[src/rtl/clk_meter_pkg.sv]
// ---------------------------------------------------------------------------
// clk_meter_pkg
//   Shared definitions for the clock period meter:
//     - CNT_W_DEFAULT : default width of the cycle counters and results
//     - meter_state_t : measurement FSM states (IDLE, MEASURE)
// ---------------------------------------------------------------------------
package clk_meter_pkg;

  localparam int CNT_W_DEFAULT = 16;

  typedef enum logic {
    IDLE    = 1'b0,
    MEASURE = 1'b1
  } meter_state_t;

endpackage

[src/rtl/edge_detect.sv]
// ---------------------------------------------------------------------------
// edge_detect
//   Conditions the measured signal and flags its rising edges.
//   Build option CLK_PERIOD_METER_SYNC_EN:
//     defined   - sig_in passes through a two-flop synchronizer first
//     undefined - sig_in is used directly (caller guarantees it is
//                 synchronous to clk_in)
//   Ports:
//     clk_in  in   sampling clock, rising edge
//     rst     in   synchronous active-high reset
//     sig_in  in   measured signal
//     sig_s   out  conditioned signal
//     rise    out  sig_s high while its previous sample was low
// ---------------------------------------------------------------------------
module edge_detect (
  input  logic clk_in,
  input  logic rst,
  input  logic sig_in,
  output logic sig_s,
  output logic rise
);

`ifdef CLK_PERIOD_METER_SYNC_EN
  localparam int SYNC_STAGES = 2;

  logic [SYNC_STAGES-1:0] sync_reg;

  always_ff @(posedge clk_in) begin
    if (rst) begin
      sync_reg <= '0;
    end else begin
      sync_reg <= {sync_reg[SYNC_STAGES-2:0], sig_in};
    end
  end

  assign sig_s = sync_reg[SYNC_STAGES-1];
`else
  assign sig_s = sig_in;
`endif

  logic sig_d_reg;

  always_ff @(posedge clk_in) begin
    if (rst) begin
      sig_d_reg <= 1'b0;
    end else begin
      sig_d_reg <= sig_s;
    end
  end

  assign rise = sig_s & ~sig_d_reg;

endmodule

[src/rtl/clk_period_meter.sv]
// ---------------------------------------------------------------------------
// clk_period_meter
//   Measures the period and high time of sig_in in clk_in cycles.
//   Build option CLK_PERIOD_METER_SYNC_EN adds a two-flop synchronizer on
//   sig_in (two cycles more latency, identical measured values).
//   Parameters:
//     CNT_W    width of counters and results
//     TIMEOUT  cycles without a rising edge before stall (2..2**CNT_W-1)
//   Ports:
//     clk_in      in   clock, rising edge
//     rst         in   synchronous active-high reset
//     en          in   measurement enable
//     sig_in      in   measured signal
//     period_out  out  cycles between the last two rising edges
//     high_out    out  cycles sig_in was high within that period
//     valid       out  one-cycle pulse when period_out/high_out update
//     stalled     out  no rising edge seen for TIMEOUT cycles
// ---------------------------------------------------------------------------
module clk_period_meter
  import clk_meter_pkg::*;
#(
  parameter int CNT_W   = CNT_W_DEFAULT,
  parameter int TIMEOUT = 1000
) (
  input  logic             clk_in,
  input  logic             rst,
  input  logic             en,
  input  logic             sig_in,
  output logic [CNT_W-1:0] period_out,
  output logic [CNT_W-1:0] high_out,
  output logic             valid,
  output logic             stalled
);

  localparam longint CNT_MAX = (longint'(1) << CNT_W) - 1;

  if (TIMEOUT < 2 || longint'(TIMEOUT) > CNT_MAX) begin : g_bad_timeout
    $error("clk_period_meter: TIMEOUT must lie in 2 .. 2**CNT_W-1");
  end

  localparam logic [CNT_W-1:0] TIMEOUT_CNT = CNT_W'(TIMEOUT);
  localparam logic [CNT_W-1:0] CNT_ONE     = CNT_W'(1);

  logic sig_s;
  logic rise;

  edge_detect u_edge_detect (
    .clk_in (clk_in),
    .rst    (rst),
    .sig_in (sig_in),
    .sig_s  (sig_s),
    .rise   (rise)
  );

  meter_state_t     state_reg;
  logic [CNT_W-1:0] cnt_reg;
  logic [CNT_W-1:0] hcnt_reg;
  logic [CNT_W-1:0] period_reg;
  logic [CNT_W-1:0] high_reg;
  logic             valid_reg;
  logic             stalled_reg;

  // Priority: rst, then en, then rise, then timeout. The counters start at 1
  // on a rise because the rising-edge cycle itself belongs to the new period
  // and is a high cycle.
  always_ff @(posedge clk_in) begin
    if (rst) begin
      state_reg   <= IDLE;
      cnt_reg     <= '0;
      hcnt_reg    <= '0;
      period_reg  <= '0;
      high_reg    <= '0;
      valid_reg   <= 1'b0;
      stalled_reg <= 1'b0;
    end else if (!en) begin
      state_reg <= IDLE;
      cnt_reg   <= '0;
      hcnt_reg  <= '0;
      valid_reg <= 1'b0;
    end else begin
      case (state_reg)
        IDLE: begin
          valid_reg <= 1'b0;
          if (rise) begin
            // First edge only arms the measurement; there is no prior edge.
            state_reg   <= MEASURE;
            cnt_reg     <= CNT_ONE;
            hcnt_reg    <= CNT_ONE;
            stalled_reg <= 1'b0;
          end else begin
            cnt_reg  <= '0;
            hcnt_reg <= '0;
          end
        end
        MEASURE: begin
          if (rise) begin
            period_reg <= cnt_reg;
            high_reg   <= hcnt_reg;
            valid_reg  <= 1'b1;
            cnt_reg    <= CNT_ONE;
            hcnt_reg   <= CNT_ONE;
          end else if (cnt_reg == TIMEOUT_CNT) begin
            state_reg   <= IDLE;
            stalled_reg <= 1'b1;
            valid_reg   <= 1'b0;
            cnt_reg     <= '0;
            hcnt_reg    <= '0;
          end else begin
            valid_reg <= 1'b0;
            cnt_reg   <= cnt_reg + CNT_ONE;
            if (sig_s) begin
              hcnt_reg <= hcnt_reg + CNT_ONE;
            end
          end
        end
        default: begin
          state_reg <= IDLE;
          valid_reg <= 1'b0;
          cnt_reg   <= '0;
          hcnt_reg  <= '0;
        end
      endcase
    end
  end

  assign period_out = period_reg;
  assign high_out   = high_reg;
  assign valid      = valid_reg;
  assign stalled    = stalled_reg;

endmodule

[config.mk]
export PLATFORM = ihp-sg13g2
export DESIGN_NAME = clk_period_meter
export DESIGN_NICKNAME = d
export VERILOG_FILES = /design/src/rtl/clk_meter_pkg.sv /design/src/rtl/edge_detect.sv /design/src/rtl/clk_period_meter.sv
export SDC_FILE = /design/constraint.sdc
export NUM_CORES = 1
export LEC_CHECK = 0
export ABC_CLOCK_PERIOD_IN_PS = 1250
export BUFFER_PORTS_ARGS = -buffer_cell sg13g2_buf_4
export CAP_MARGIN = 5
export CORE_MARGIN = 24
export CORE_UTILIZATION = 52
export CTS_CLUSTER_DIAMETER = 120
export DETAILED_ROUTE_END_ITERATION = 8
export GPL_TIMING_DRIVEN = 0
export PLACE_DENSITY = 0.76
export SYNTH_ARGS = -nofsm -noshare
export SYNTH_HDL_FRONTEND = slang
export SYNTH_SLANG_ARGS = --single-unit
[constraint.sdc]
create_clock -name clk_in -period 1.25 [get_ports clk_in]
set_input_delay 0.0625 -clock clk_in [delete_from_list [all_inputs] [get_ports clk_in]]
set_output_delay 0.0625 -clock clk_in [all_outputs]
set_load 0.05 [all_outputs]
==> summary.txt <==
Outcome
  – Status: finished with violations
  – Failing checks: fanout limit, setup timing

Timing
  – Worst Skew: approximately 4.0 ps
  – Final Setup Violations: 10
  – Tcrit/Tclk final: 1.03
  – Slew Limit Fails: 0
  – Min Tclk post-route: 1290 ps
  – Max Fclk: roughly 780 MHz
  – Fin. Hold Viols: 0
  – Slew margin rel.: 0.923
  – Setup TNS Final: -163 ps
  – Max-fanout violation count: 1
  – RSZ-0062 raised after global routing: yes
  – Hold_ws: 78.7 ps
  – PnR worst setup slack: -35.8 ps
  – Slew @ Worst Pin: slightly below 200 ps

Clock tree
  – Clock transition at path regs: 30 ps
  – Cts bufs inserted: 17
  – H-tree depth: 4
  – Longest Clk Path Bufs: 2
  – Root buffer cell: buf_4
  – Latest clock arrival within the worst-skew pair: roughly 330 ps
  – TritonCTS clock tree: done
  – CTS Sinks: between 60 and 70

Synth
  – Yosys warning count: 1
  – Compound-Gate Fraction of Synth Area: 0.0896
  – Xor and xnor fraction of the mapped netlist area: 0.0340
  – Avg Cell Area, Syn: between 15 and 20 um2
  – Post-Syn Area: around 0.006 mm2
  – Mux share of post-synthesis cell area: 0.0273
  – Mapped Cells: 349
  – Area share of and/or/nand/nor cells after synthesis: 0.238
  – Yosys reg bits: slightly below 70
  – Synth unique cells: 33
  – Sequential area share after synthesis: 0.558
  – Largest family of logic cells by synthesized area: simple AND/OR/NAND/NOR gates

Worst setup path
  – R2R Path End: hcnt_reg[11]
  – Critical Path AT: roughly 1500 ps
  – Flop2flop setup slack: -40 ps
  – Crit path largest cell delay: around 240 ps
  – CP required: between 1000 and 1500 ps
  – WP buf/inv: 1
  – CP max stage cell: dfrbpq_1
  – FF-to-FF path depth: 6
  – Critical-path cell list: nand4_1, buf_4, or3_2, or4_1, or3_1, a21oi_2
  – Critical path capture point type: register
  – Max FO, Critical Path: 7
  – Cell family with most CP delay: simple AND/OR/NAND/NOR gates
  – Critical path class: register to register
  – Worst Setup Start Kind: register
  – Launching point of the worst reg2reg path: hcnt_reg[3]

Pwr
  – P per Cell Area: around 580 mW/mm2
  – Leakage: ~230 nW
  – Pwr Total: roughly 4.7 mW
  – Clock power frac: 0.346
  – Seq pwr share: 0.630
  – Highest ir drop seen on vdd: about 0.0067 V
  – Comb pwr share: 0.024
  – Internal: between 3 and 4 mW
  – Sw frac: 0.151
  – Switch Pwr: a little over 0.7 mW

Floorplanning
  – FP Rows: 27
  – Die Wd: between 150 and 200 um
  – Core area: roughly 0.011 mm2
  – Die height: approximately 160 um
  – Initial Util: 0.547
  – Die area: about 0.024 mm2
  – Taps Inserted: 0
  – IO Pins: 38

Detailed routing
  – Pre-Repair DR Iteration Count: 4
  – Top Metal Used: Metal4
  – Antenna Nets Post-Route: 0
  – Via-to-Cell Ratio: between 5 and 6
  – DRT Wirelength: 11500 um
  – Drt wl/cell: roughly 22 um
  – Metal4 wire length: 623 um
  – DRC: 0
  – DR iter-0 viols: 190
  – Wl on Metal2: between 5000 and 6000 um
  – Metal3 WL: between 4000 and 5000 um
  – Via count: roughly 2900

Min path
  – Hold Path End: high_out[4]
  – Hold path start: rst
  – Worst hold path type: primary input to register
  – WHS Path Cells: 3

Layout
  – Syn-to-layout area delta: 36.4%
  – NumNets Final: 516
  – Leading cell type in the layout, fill and taps excluded: nand2_1
  – Antenna diodes: 0
  – Post-layout instance area: between 0.008 and 0.009 mm2
  – Fin cells: 522
  – Most frequent cells in the layout: 74 x nand2_1, 68 x tiehi, 59 x dfrbpq_1
  – Final core utilization: 0.746
  – Share of layout cells above drive strength 1: 0.238

Global routing
  – Largest net degree at the start of global routing: 17
  – Initial antenna violation count: 0
  – Vias in the first global route: about 2900
  – GRT Total Usage: 0.0678
  – Final global-route overflow total: 0
  – First-pass GRT wire length: ~18000 um

Place
  – Worst slack, placed: -688 ps
  – Port buffer count: 36
  – Dpl cells: 467
  – Placed instance area: 0.00709 mm2
  – RePlAce Congestion: ~0.5
  – DP HPWL: approximately 8000 um

Flow run
  – Max-cap violations: 0
## area by class of cell
type / instances / area, um2
timing repair buffer: 79 / 1050
multi-input combinational: 245 / 2460
fill: 476 / 2780
clock buffer: 17 / 392
clock inverter: 12 / 65.3
inverter: 15 / 81.6
buffer: 18 / 258
sequential: 68 / 3350
tie: 68 / 494
## Yosys cell counts
master     n  area share
nand2_1   74       0.090
dfrbpq_1  68        0.56
a21oi_1   44       0.067
nor2_1    25       0.030
inv_1     15       0.014
buf_1     13       0.016
o21ai_1   12       0.018
nand3_1   10       0.015
mux2_1     9       0.027
or3_1      8       0.017
nand2b_1   7       0.011
nor2_2     7       0.013
xnor2_1    7       0.017
xor2_1     7       0.017
nor3_1     6      0.0091
nand4_1    5      0.0091
nor4_1     5      0.0091
nor2b_1    4      0.0061
and3_1     3      0.0064
buf_2      3      0.0046
and2_1     2      0.0030
buf_8      2      0.0079
nand3b_1   2      0.0043
or4_1      2      0.0049
a21o_1     1      0.0021
a21oi_2    1      0.0024
and4_1     1      0.0024
buf_16     1      0.0076
buf_4      1      0.0024
nor3_2     1      0.0027
nor4_2     1      0.0036
or2_1      1      0.0015
tiehi      1      0.0012
## power by group through the flow
stage | Combinational (mW) | Clock, mW | Sequential (mW)
after floorplan | 0.0602 | 0 | 2.98
after global placement | 0.0784 | 0 | 2.98
after detailed placement | 0.0866 | 0 | 2.98
after CTS | 0.103 | 1.65 | 2.96
after global routing | 0.127 | 1.76 | 2.95
final | 0.114 | 1.62 | 2.96
## per-layer routing
layer   vias up  track usage
Metal5        -            0
Metal4        0            0
Metal3      100        0.103
Metal2     1267        0.177
Metal1     1487            -
## cells by family after synthesis
kind of cell / after synthesis
mux: 9
xor+xnor: 14
buf+inv: 35
simple gates: 164
compound gates: 58
other cells: 1
flops: 68
## worst min-delay path, stage by stage
cell     delay [ps]
buf_1            60
buf_1           190
a21oi_1          60
## worst max-delay path by stage
stage	endpoint	depth (start not counted)	start	slack, ps
after floorplan	hcnt_reg[10]	7	cnt_reg[7]	30
after global placement	hcnt_reg[7]	7	cnt_reg[5]	-130
after detailed placement	hcnt_reg[3]	9	cnt_reg[5]	-690
after CTS	hcnt_reg[10]	7	cnt_reg[8]	-40
after global routing	hcnt_reg[10]	7	cnt_reg[7]	-130
final	hcnt_reg[11]	6	hcnt_reg[3]	-40
## repair_timing
| item | in CTS | in global routing |
|---|---|---|
| setup buffers | 16 | 10 |
| resized for setup | 31 | 33 |
| setup endpoints to repair | 35 | 56 |
| hold buffers | 3 | 0 |
| cloned | 0 | 0 |
| pin swaps | 12 | 23 |
| endpoints found under the hold margin | 5 | 0 |
(Power assumes the default switching activity.)
